==> config.mk <==
export PLATFORM = ihp-sg13g2
export DESIGN_NAME = ts_channel_monitor
export DESIGN_NICKNAME = d
export VERILOG_FILES = /design/src/rtl/ts_qos_pkg.sv /design/src/rtl/ts_sync_checker.sv /design/src/rtl/ts_channel_monitor.sv
export SDC_FILE = /design/constraint.sdc
export NUM_CORES = 1
export LEC_CHECK = 0
export BUFFER_PORTS_ARGS = -buffer_cell sg13g2_buf_4
export CORE_MARGIN = 25
export CORE_UTILIZATION = 46
export CTS_BUF_LIST = sg13g2_buf_8
export DETAILED_ROUTE_END_ITERATION = 12
export GPL_TIMING_DRIVEN = 1
export PLACE_DENSITY = 0.64
export SLEW_MARGIN = 40
export SYNTH_ARGS = -nofsm -noshare
export SYNTH_HDL_FRONTEND = slang
export SYNTH_SLANG_ARGS = --single-unit
==> constraint.sdc <==
create_clock -name clk -period 1.5 [get_ports clk]
set_input_delay 0.225 -clock clk [delete_from_list [all_inputs] [get_ports clk]]
set_output_delay 0.225 -clock clk [all_outputs]
set_load 0.05 [all_outputs]
==> src/rtl/ts_qos_pkg.sv <==
// Shared definitions for the TS quality-of-service blocks (channel monitor
// and main_control): packet geometry, sync byte, lane layout, FSM encoding.
package ts_qos_pkg;

  localparam int unsigned PKT_LEN   = 188;
  localparam logic [7:0]  SYNC_BYTE = 8'h47;
  localparam int unsigned LANE_W    = 8;
  localparam int unsigned N_LANES   = 4;

  typedef enum logic [1:0] {
    HUNT    = 2'd0,
    PRESYNC = 2'd1,
    SYNC    = 2'd2
  } ts_state_e;

endpackage

==> src/rtl/ts_sync_checker.sv <==
// One TS byte lane: sync acquisition / loss FSM, idle timeout and a
// saturating 8-bit error counter with a synchronous clear.
module ts_sync_checker #(
  parameter int unsigned PKT_LEN   = ts_qos_pkg::PKT_LEN,
  parameter logic [7:0]  SYNC_BYTE = ts_qos_pkg::SYNC_BYTE,
  parameter int unsigned LOCK_N    = 3,
  parameter int unsigned LOSS_N    = 3,
  parameter int unsigned TIMEOUT   = 1000
) (
  input  logic       clk,
  input  logic       rstn,
  input  logic [7:0] i_data,
  input  logic       i_valid,
  input  logic       i_clr,
  output logic [7:0] o_err,
  output logic       o_sync
);

  import ts_qos_pkg::*;

  localparam int unsigned POS_W  = $clog2(PKT_LEN);
  localparam int unsigned IDLE_W = $clog2(TIMEOUT + 1);
  localparam int unsigned GOOD_W = $clog2(LOCK_N + 1);
  localparam int unsigned MISS_W = $clog2(LOSS_N + 1);

  ts_state_e         r_state;
  logic [POS_W-1:0]  r_pos;
  logic [GOOD_W-1:0] r_good;
  logic [MISS_W-1:0] r_miss;
  logic [IDLE_W-1:0] r_idle;
  logic [7:0]        r_err;
  logic              r_sync;

  ts_state_e         w_state_nxt;
  logic [POS_W-1:0]  w_pos_nxt;
  logic [POS_W-1:0]  w_pos_inc;
  logic [GOOD_W-1:0] w_good_nxt;
  logic [MISS_W-1:0] w_miss_nxt;
  logic              w_err_inc;
  logic              w_drop;

  // Next-state decode: acquisition, loss, TEI detection and idle timeout.
  always_comb begin
    w_state_nxt = r_state;
    w_pos_nxt   = r_pos;
    w_good_nxt  = r_good;
    w_miss_nxt  = r_miss;
    w_err_inc   = 1'b0;
    w_drop      = 1'b0;
    w_pos_inc   = (r_pos == POS_W'(PKT_LEN - 1)) ? '0 : r_pos + 1'b1;
    if (i_valid) begin
      unique case (r_state)
        HUNT: begin
          if (i_data == SYNC_BYTE) begin
            w_state_nxt = PRESYNC;
            w_pos_nxt   = POS_W'(1);
            w_good_nxt  = GOOD_W'(1);
          end
        end
        PRESYNC: begin
          w_pos_nxt = w_pos_inc;
          if (r_pos == '0) begin
            if (i_data == SYNC_BYTE) begin
              w_good_nxt = r_good + 1'b1;
              if (w_good_nxt >= GOOD_W'(LOCK_N)) w_state_nxt = SYNC;
            end else begin
              w_drop = 1'b1;
            end
          end
        end
        SYNC: begin
          w_pos_nxt = w_pos_inc;
          if (r_pos == '0) begin
            if (i_data != SYNC_BYTE) begin
              w_err_inc  = 1'b1;
              w_miss_nxt = r_miss + 1'b1;
              if (w_miss_nxt >= MISS_W'(LOSS_N)) w_drop = 1'b1;
            end else begin
              w_miss_nxt = '0;
            end
          end else if (r_pos == POS_W'(1) && i_data[7]) begin
            w_err_inc = 1'b1;
          end
        end
        default: w_drop = 1'b1;
      endcase
    end else if (r_state != HUNT && r_idle == IDLE_W'(TIMEOUT - 1)) begin
      w_drop = 1'b1;
    end
    if (w_drop) begin
      w_state_nxt = HUNT;
      w_pos_nxt   = '0;
      w_good_nxt  = '0;
      w_miss_nxt  = '0;
    end
  end

  // State, counters and registered outputs; clear beats a same-edge increment.
  always_ff @(posedge clk) begin
    if (!rstn) begin
      r_state <= HUNT;
      r_pos   <= '0;
      r_good  <= '0;
      r_miss  <= '0;
      r_idle  <= '0;
      r_err   <= '0;
      r_sync  <= 1'b0;
    end else begin
      r_state <= w_state_nxt;
      r_pos   <= w_pos_nxt;
      r_good  <= w_good_nxt;
      r_miss  <= w_miss_nxt;
      r_sync  <= (w_state_nxt == SYNC);
      if (i_valid)                          r_idle <= '0;
      else if (r_idle != IDLE_W'(TIMEOUT))  r_idle <= r_idle + 1'b1;
      if (i_clr)                            r_err <= '0;
      else if (w_err_inc && r_err != '1)    r_err <= r_err + 1'b1;
    end
  end

  assign o_err  = r_err;
  assign o_sync = r_sync;

endmodule

==> src/rtl/ts_channel_monitor.sv <==
// Four independent TS lane monitors; this level only splits the input lanes
// and packs the per-lane error counters and lock flags.
module ts_channel_monitor #(
  parameter int unsigned PKT_LEN   = ts_qos_pkg::PKT_LEN,
  parameter logic [7:0]  SYNC_BYTE = ts_qos_pkg::SYNC_BYTE,
  parameter int unsigned LOCK_N    = 3,
  parameter int unsigned LOSS_N    = 3,
  parameter int unsigned TIMEOUT   = 1000
) (
  input  logic        clk,
  input  logic        rstn,
  input  logic [31:0] ts_data,
  input  logic [3:0]  ts_valid,
  input  logic        en_reset_counter,
  output logic [31:0] err_count,
  output logic [3:0]  sync
);

  import ts_qos_pkg::*;

  for (genvar g = 0; g < N_LANES; g++) begin : g_lane
    ts_sync_checker #(
      .PKT_LEN   (PKT_LEN),
      .SYNC_BYTE (SYNC_BYTE),
      .LOCK_N    (LOCK_N),
      .LOSS_N    (LOSS_N),
      .TIMEOUT   (TIMEOUT)
    ) u_chk (
      .clk     (clk),
      .rstn    (rstn),
      .i_data  (ts_data[g*LANE_W +: LANE_W]),
      .i_valid (ts_valid[g]),
      .i_clr   (en_reset_counter),
      .o_err   (err_count[g*LANE_W +: LANE_W]),
      .o_sync  (sync[g])
    );
  end

endmodule

==> results.toml, run 1 <==
[outcome]
status = "finished with violations"
violations = "max-fanout violations"

[drt]
vias = 6040
wl_metal2_um = 13010
ant_nets = 0
dr.pass1.iters = 4
dr_wl_metal3_um = 10310
post_drt_wl_per_cell_um = 21.76
drtIter0Drc = 215
wl_um = 23460
avgViaCountPerCell = 5.603
top_layer_used = "Metal4"
dr_wl_metal4_um = 143
drc = 0

[die]
fp.dieH_um = 222.1
rows = 45
start_util_pct = 46.75
boundaryPins = 75
dieWidth_um = 222.1
tapCellCount = 0
die_area_um2 = 49340
coreArea_um2 = 29150

[sta]
setup_violations = 0
setup_tns_ps = 0
skew_ps = 6.264
finalCritPeriodShare_pct = 89.69
final_max_slew_viol_count = 0
setup_slack_ps = 154.7
drv_fanout = 1
fmax_mhz = 743.3
finalHoldViolations = 0
rsz0062_at_grt = "false"
max_slew_margin_pct = 84.76
max_slew.worst_pin.slew_ps = 382.1
fin_crit_ps = 1345
whs_ps = 191.9

[worst_setup_path]
cp-end-kind = "flip-flop"
cp_top_family = "compound AO/OA/AOI/OAI gates"
crit_chain = "inv_1, o21ai_1, nor2_1, a21o_1, nor3_1"
max_stage_delay_ps = 350
crit_fanout = 8
cp_data_arrival_time_ps = 1510
slowest_stage = "o21ai_1"
critical_path_depth = 5
cp-start-kind = "flip-flop"
reg2reg_depth = 5
path_buf_inv = 1
worstSetupPathType = "flip-flop to flip-flop"
required_ps = 1660

[clock_network]
clkSinkCount = 132
postCtsSetupBuffers = 0
cts-root-buf = "buf_8"
htree_num_levels = 5
cts_resized = 0
clkTransAtPathRegs_ps = 30
ctsHoldBuffers = 0
tritoncts = "built"
clockBufferDepth = 3
clk_latency_ps = 310
numCtsBuffers = 49

[placement]
hpwl_um = 17870
io_buffers = 74
gp_congestion = 0.5165
post-place-ws_ps = 100.7

[pwr]
power_frac_comb_pct = 2.3
power_density_nw_per_um2 = 517.6
finalPower_uw = 8547
power_switching_share_pct = 15.16
internal_power_uw = 7251
leakagePower_uw = 0.8679
seq_power_share_pct = 56.1
p_sw_uw = 1295
irDropWorstVdd_uv = 6453
clock_power_share_pct = 41.6

[global_route]
track_usage_pct = 6.521
grt_pass1_vias = 6156
grt_first_pass_wirelength_um = 37850
grt_max_degree = 17
grt.overflow.total = 0
antenna_found_initial = 0

[logic_synthesis]
yosys_warnings = 1
synth_area_um2 = 13630
syn_inst = 850
syn_area_per_cell_um2 = 16.03
synthDistinctLibCells = 35
ys_seq_area_share_pct = 47.45
synth-seq-cells = 132

[cells_and_area]
fin_nets = 1115
fillers = 1620
drive_gt1_share_pct = 13.82
n_antenna_cell = 0
syn2layout_area_growth_pct = 21.17

[run]
cap_violations = 0

[hold_path]
hold_path_class = "primary input to flip-flop"
min_path_cells = 3
-- layout by cell type, fill, tap and decap left out, types with 5 or more instances in the layout --
master,instances
or3_1,9
xnor2_1,48
nor2b_1,17
nor3_1,63
nand4_1,30
tiehi,132
nor4_2,10
a22oi_1,6
o21ai_1,33
xor2_1,22
and3_1,14
inv_1,54
buf_4,74
nor3_2,5
nand3b_1,10
nor2_1,80
a221oi_1,8
nand2b_1,19
nand2_1,49
or2_1,7
nor4_1,22
or4_1,12
and2_1,25
nand3_1,26
buf_1,30
dfrbpq_1,132
a21oi_1,51
and4_1,23
buf_8,49
-- cell type report --
cell class                      instances  area (um2)  share of cell area (%)
Clock buffer                           49        1156                   6.999
Clock inverter                          4       21.77                  0.1319
Inverter                               50       272.2                   1.648
Multi-Input combinational cell        603        6310                   38.22
Sequential cell                       132        6467                   39.16
Tie cell                              132       958.0                   5.802
Timing Repair Buffer                  108        1328                   8.043
-- through the flow --
| step | cells | utilization (%) | area [um2] |
|---|---|---|---|
| floorplan | 981 | - | 14580 |
| global placement | 1025 | 52.61 | 15340 |
| detailed placement | 1025 | 52.61 | 15340 |
| CTS | 1078 | 56.65 | 16510 |
| global route | 1078 | 56.65 | 16510 |
| finish | 1078 | 56.65 | 16510 |
-- per-layer routing --
metal	vias up	GRT usage, %
Metal2	2617	16.20
Metal1	3383	-
Metal3	40	10.47
Metal5	-	0
Metal4	0	0
-- synthesized netlist by cell type (all sizes together) --
cell	instances	area, um2
a21oi	54	506.2
or4	12	174.2
xor2	22	319.3
a221oi	8	116.1
a22oi	6	65.09
nand2	49	355.6
and3	14	177.8
or3	9	114.3
nor2	83	613.3
nor4	32	457.2
nand4	30	326.6
mux2	4	72.58
inv	50	272.2
and4	23	333.8
buf	64	571.5
a21o	3	38.10
nand2b	19	172.4
dfrbpq	132	6467
xnor2	48	696.7
tiehi	1	7.258
nor3	68	653.2
nor2b	17	154.2
o21ai	33	299.4
and2	25	226.8
nand3	26	235.9
or2	8	74.39
nand3b	10	127.0
-- cell families after synthesis --
family          synth area share, %
other cells                 0.05326
buf+inv                       6.191
simple gates                  30.80
flops                         47.45
mux                          0.5326
compound gates                7.521
xor+xnor                      7.456
-- power groups by stage --
stage	Combinational, uW	Sequential (uW)	Clock (uW)
3_3_place_gp	194	4830	0
5_1_grt	224	4790	3800
6_report	198	4790	3560
3_5_place_dp	195	4830	0
4_1_cts	196	4790	3620
2_1_floorplan	110	4830	0
-- tightest hold or removal path, cell delays in order --
cell and delay [ps]:
buf_4 90, nand2b_1 90, nor2_1 50
-- final timing paths --
kind         slack [ps]                        end                        from
min reg2reg         290  g_lane[2].u_chk.r_good[1]   g_lane[2].u_chk.r_good[1]
max                 150   g_lane[0].u_chk.r_pos[4]  g_lane[0].u_chk.r_state[0]
min                 190  g_lane[1].u_chk.r_idle[1]                        rstn
max reg2reg         150   g_lane[0].u_chk.r_pos[4]  g_lane[0].u_chk.r_state[0]
-- flip-flops by register name, summed over array words and instances, names as in the netlist --
register and cells:
g_lane.u_chk.r_miss 8, g_lane.u_chk.r_idle 40, g_lane.u_chk.r_state 8, g_lane.u_chk.r_pos 32, g_lane.u_chk.o_sync 4, g_lane.u_chk.r_good 8, g_lane.u_chk.o_err 32
No activity file was read; power rests on OpenSTA's default activity.
==> inputs of run 2 (changes only) <==
Settings changed: CORE_UTILIZATION 46 to 45, PLACE_DENSITY 0.64 to 0.62.
==> run 2 against run 1 <==
Net effect: the run still ends with max-fanout violations unresolved; hold slack gained 12 ps; cell area about the same; clock skew increased by 0.54 ps; count of clock-buffer cells in the layout unchanged; first-iteration DRC count is 39% higher; die area up 1.7%; total power fell by 0.23%; sequential power is essentially flat; largest cell class unchanged; highest routed layer unchanged.
==> results.toml, run 2 (synthesized netlist as in run 1, its figures left out) <==
[clock_network]
clk_latency_ps = 300
numCtsBuffers = 49
htree_num_levels = 5
cts-root-buf = "buf_8"
ctsHoldBuffers = 0
cts_resized = 0
clkTransAtPathRegs_ps = 20
clkSinkCount = 132
tritoncts = "built"
postCtsSetupBuffers = 0
clockBufferDepth = 3

[run]
cap_violations = 0

[worst_setup_path]
cp-end-kind = "flip-flop"
worstSetupPathType = "flip-flop to flip-flop"
required_ps = 1650
cp_data_arrival_time_ps = 1480
crit_fanout = 5
cp-start-kind = "flip-flop"

[sta]
fin_crit_ps = 1334
setup_violations = 0
whs_ps = 203.7
finalHoldViolations = 0
drv_fanout = 1
setup_tns_ps = 0
max_slew.worst_pin.slew_ps = 284.0
max_slew_margin_pct = 88.67
fmax_mhz = 749.4
skew_ps = 6.800
finalCritPeriodShare_pct = 88.96
rsz0062_at_grt = "false"
final_max_slew_viol_count = 0

[die]
dieWidth_um = 224.0
coreArea_um2 = 29470
die_area_um2 = 50190
fp.dieH_um = 224.0
tapCellCount = 0
boundaryPins = 75
rows = 45
start_util_pct = 46.24

[placement]
hpwl_um = 17340
numPlacedInstances = 1024
io_buffers = 74
gp_congestion = 0.5158

[drt]
post_drt_wl_per_cell_um = 21.09
ant_nets = 0
wl_um = 22720
dr.pass1.iters = 4
drtIter0Drc = 298
avgViaCountPerCell = 5.619
vias = 6052
drc = 0

[global_route]
grt_first_pass_wirelength_um = 36730
grt_max_degree = 17
track_usage_pct = 6.009
grt_pass1_vias = 6042
grt.overflow.total = 0
antenna_found_initial = 0

[pwr]
finalPower_uw = 8528
power_density_nw_per_um2 = 516.8
leakagePower_uw = 0.8835
irDropWorstVdd_uv = 7460

[cells_and_area]
drive_gt1_share_pct = 13.65
finalNonFillerCells = 1077
fin_nets = 1114
top_register = "g_lane.u_chk.r_idle"
final_cell_mix = "dfrbpq_1 (132), tiehi (132), nor2_1 (80)"
syn2layout_area_growth_pct = 21.09
n_antenna_cell = 0
final_core_util_pct = 55.99
largest_register_ff_count = 40

[hold_path]
hold_path_class = "primary input to flip-flop"

[outcome]
status = "finished with violations"
violations = "max-fanout violations"
[run 2: stage by stage]
stage | instance area (um2) | setup slack, ps
2_1_floorplan | 14580 | 245.0
3_3_place_gp | 15320 | 129.1
3_5_place_dp | 15320 | 79.48
4_1_cts | 16500 | 172.0
5_1_grt | 16500 | 49.31
6_report | 16500 | 165.7
[run 2: report_power, final]
group	switching [uW]	internal (uW)
clock	1150	2390
combinational	120	75.7
sequential	8.63	4780
[run 2: layout make-up]
type / instances / area [um2]
fillers: 1661 / 12970
flip-flops and latches: 132 / 6467
multi-input cells: 603 / 6310
repair buffers: 107 / 1317
clock buffers: 49 / 1156
tie cells: 132 / 958.0
inverters: 50 / 272.2
clock inverters: 4 / 21.77
[run 2: path summary, 6_finish.rpt]
check	startpoint	to	slack, ps	cells past startpoint
setup reg to reg	g_lane[2].u_chk.r_pos[4]	g_lane[2].u_chk.o_err[6]	170	5
setup / recovery	g_lane[2].u_chk.r_pos[4]	g_lane[2].u_chk.o_err[6]	170	5
hold reg to reg	g_lane[2].u_chk.r_good[1]	g_lane[2].u_chk.r_good[1]	290	2
hold / removal	en_reset_counter	g_lane[0].u_chk.o_err[0]	200	3
[run 2: worst max-delay path, stage by stage (launching register included)]
cell	delay, ps
dfrbpq_1	210
or4_1	300
nor4_2	180
and4_1	260
nand2_1	80
a221oi_1	160
[run 2: layer usage]
metal / vias up / GRT usage, % / routed length [um]
Metal1: 3373 / - / -
Metal4: 0 / 0 / 210
Metal2: 2614 / 14.82 / 12610
Metal3: 65 / 9.738 / 9897
Metal5: - / 0 / 0
==> inputs of run 3 (changes only) <==
Settings changed: CTS_CLUSTER_DIAMETER set to 30, PLACE_DENSITY 0.62 to 0.63, SLEW_MARGIN 40 to 20, SYNTH_HIERARCHICAL set to 1.
==> run 3 against run 2 <==
Net effect: the flow still finishes with violations (max-fanout violations); first-iteration DRC count fell by 28%; die area fell by 1.2%; worst setup slack got worse by 11 ps; critical path depth rose by 1; total power rose by 0.18%; synthesized area fell by 1.6%; cell area rose by 1.2%; cell count rose by 1.5%; synthesized cell count fell by 4.2%; critical path type unchanged.
==> results.toml, run 3 <==
[placement]
hpwl_um = 17530
io_buffers = 74
gp_congestion = 0.5035
numPlacedInstances = 1040

[worst_setup_path]
required_ps = 1680
cp-end-kind = "flip-flop"
r2r_start = "g_lane[1].u_chk/r_pos[0]"
cp-start-kind = "flip-flop"
path_buf_inv = 1
cp_data_arrival_time_ps = 1520
slowest_stage = "dfrbpq_1"
cp_top_family = "simple AND/OR/NAND/NOR gates"
max_stage_delay_ps = 250
crit_fanout = 8
crit_chain = "nor4_1, nand2b_1, o21ai_1, a21o_2, buf_1, nor3_1"
crit_start = "g_lane[1].u_chk/r_pos[0]"
worstSetupPathType = "flip-flop to flip-flop"

[cells_and_area]
largest_register_ff_count = 40
register_area_um2 = 6467
syn2layout_area_growth_pct = 24.53
top_register = "g_lane.u_chk/r_idle"
fillers = 1671
final_cell_mix = "dfrbpq_1 (132), tiehi (132), nor2_1 (90)"
drive_gt1_share_pct = 14.46
multi_input_area_um2 = 6516
fin_nets = 1130
finalNonFillerCells = 1093
n_antenna_cell = 0

[logic_synthesis]
synth_mux_area_share_pct = 0.4059
synth_comb_area_leader = "simple AND/OR/NAND/NOR gates"
yosysTopAreaCellShare_pct = 48.22
syn_area_per_cell_um2 = 16.47
synth_most_common_cell = "dfrbpq_1"
synth_xor_area_share_pct = 8.443
synth-seq-cells = 132
ys_seq_area_share_pct = 48.22
synthTopCellsByArea = "dfrbpq_1 (48%), xnor2_1 (6.1%), nor2_1 (4.9%)"
yosys_warnings = 7
synthDistinctLibCells = 36
synth_top_cell_by_area = "dfrbpq_1"
syn_inst = 814
synthSimpleGateAreaFrac_pct = 32.80
synth_area_um2 = 13410
synth_compound_area_share_pct = 6.939
synth_top_flop_cell = "dfrbpq_1"
synth_common_cells = "dfrbpq_1 (132), nor2_1 (90), nand2_1 (67), xnor2_1 (56), a21oi_1 (51)"

[clock_network]
cts-root-buf = "buf_8"
ctsHoldBuffers = 0
cts_resized = 0
postCtsSetupBuffers = 0
clockBufferDepth = 3
numCtsBuffers = 49
clkTransAtPathRegs_ps = 30
htree_num_levels = 5
tritoncts = "built"
clk_latency_ps = 300
clkSinkCount = 132

[die]
fp.dieH_um = 222.6
tapCellCount = 0
boundaryPins = 75
coreArea_um2 = 29230
dieWidth_um = 222.6
start_util_pct = 45.88
die_area_um2 = 49560
rows = 45

[outcome]
status = "finished with violations"
violations = "max-fanout violations"

[pwr]
irDropWorstVdd_uv = 8409
leakagePower_uw = 0.8479
power_density_nw_per_um2 = 511.6

[global_route]
grt.overflow.total = 0
antenna_found_initial = 0
grt_max_degree = 17
grt_pass1_vias = 6300
grt_first_pass_wirelength_um = 37450
track_usage_pct = 6.345

[sta]
fmax_mhz = 743.5
rsz0062_at_grt = "false"
setup_tns_ps = 0
max_slew.worst_pin.slew_ps = 354.0
drv_fanout = 1
finalHoldViolations = 0
fin_crit_ps = 1345
setup_violations = 0
skew_ps = 8.988
max_slew_margin_pct = 85.88
final_max_slew_viol_count = 0
finalCritPeriodShare_pct = 89.66

[hold_path]
hold_path_class = "primary input to flip-flop"
min_from = "rstn"

[drt]
drc = 0
ant_nets = 0
vias = 6208
drtIter0Drc = 214
dr.pass1.iters = 4
wl_um = 23050
post_drt_wl_per_cell_um = 21.08
avgViaCountPerCell = 5.680

[run]
cap_violations = 0
## run 3: cell count changes after synthesis, sizes merged, moves of 6 or more
cell / change
nand2: +18
and2: -15
nor3: -19
inv: -9
nor2: +10
buf: -49
or4: +6
and4: -11
nor2b: +11
o21ai: -9
nor4: +32
xnor2: +8
## run 3: cell families after synthesis
family,after synthesis
other,4
muxes,3
and+or+nand+nor,447
AOI/OAI and AO/OA,94
xor gates and xnor gates,78
buffers and inverters,56
DFF,132
## run 3: tightest hold or removal path, delay by kind of cell
kind	cells	cell delay, ps
buffers and inverters	1	90
and+or+nand+nor	2	110
## run 3: per-layer routing
metal	vias to the layer above	routed length [um]	GRT usage [%]	share of wire, %
Metal1	3419	-	-	-
Metal2	2718	12410	15.35	54
Metal3	71	10410	10.53	45
Metal4	0	223	0	0.97
Metal5	-	0	0	0
## run 3: cell type report
cell class                      count  area share, %
Tie cell                          132          5.737
Multi-Input combinational cell    622          39.02
Clock buffer                       49          6.921
Inverter                           41          1.336
Timing Repair Buffer              113          8.138
Clock inverter                      4         0.1304
Sequential cell                   132          38.72
## run 3: path summary, 6_finish.rpt
check                           slack [ps]                   endpoint  cells after the start
worst min register to register         300  g_lane[1].u_chk/r_good[1]                      2
worst min-delay path                   170  g_lane[2].u_chk/r_idle[3]                      3
worst max register to register         160   g_lane[1].u_chk/r_pos[6]                      6
worst max-delay path                   160   g_lane[1].u_chk/r_pos[6]                      6
## run 3: through the flow
| step | setup slack, ps | utilization [%] | hold slack [ps] | area, um2 | power, uW |
|---|---|---|---|---|---|
| 4_1_cts | 175.8 | 57.13 | 152.1 | 16700 | 8606 |
| 3_5_place_dp | 108.7 | 53.10 | 290.6 | 15520 | 5023 |
| 6_report | 155.0 | 57.13 | 166.4 | 16700 | 8543 |
| 3_3_place_gp | 134.5 | 53.10 | 286.8 | 15520 | 5021 |
| 5_1_grt | 23.67 | 57.13 | 172.9 | 16700 | 8809 |
| 2_1_floorplan | 230.3 | - | 271.3 | 14340 | 4931 |
## run 3: power breakdown
part / internal, uW / switching [uW]
registers: 4780 / 9.31
clock network: 2390 / 1160
logic: 75.1 / 121
total: 7250 / 1290
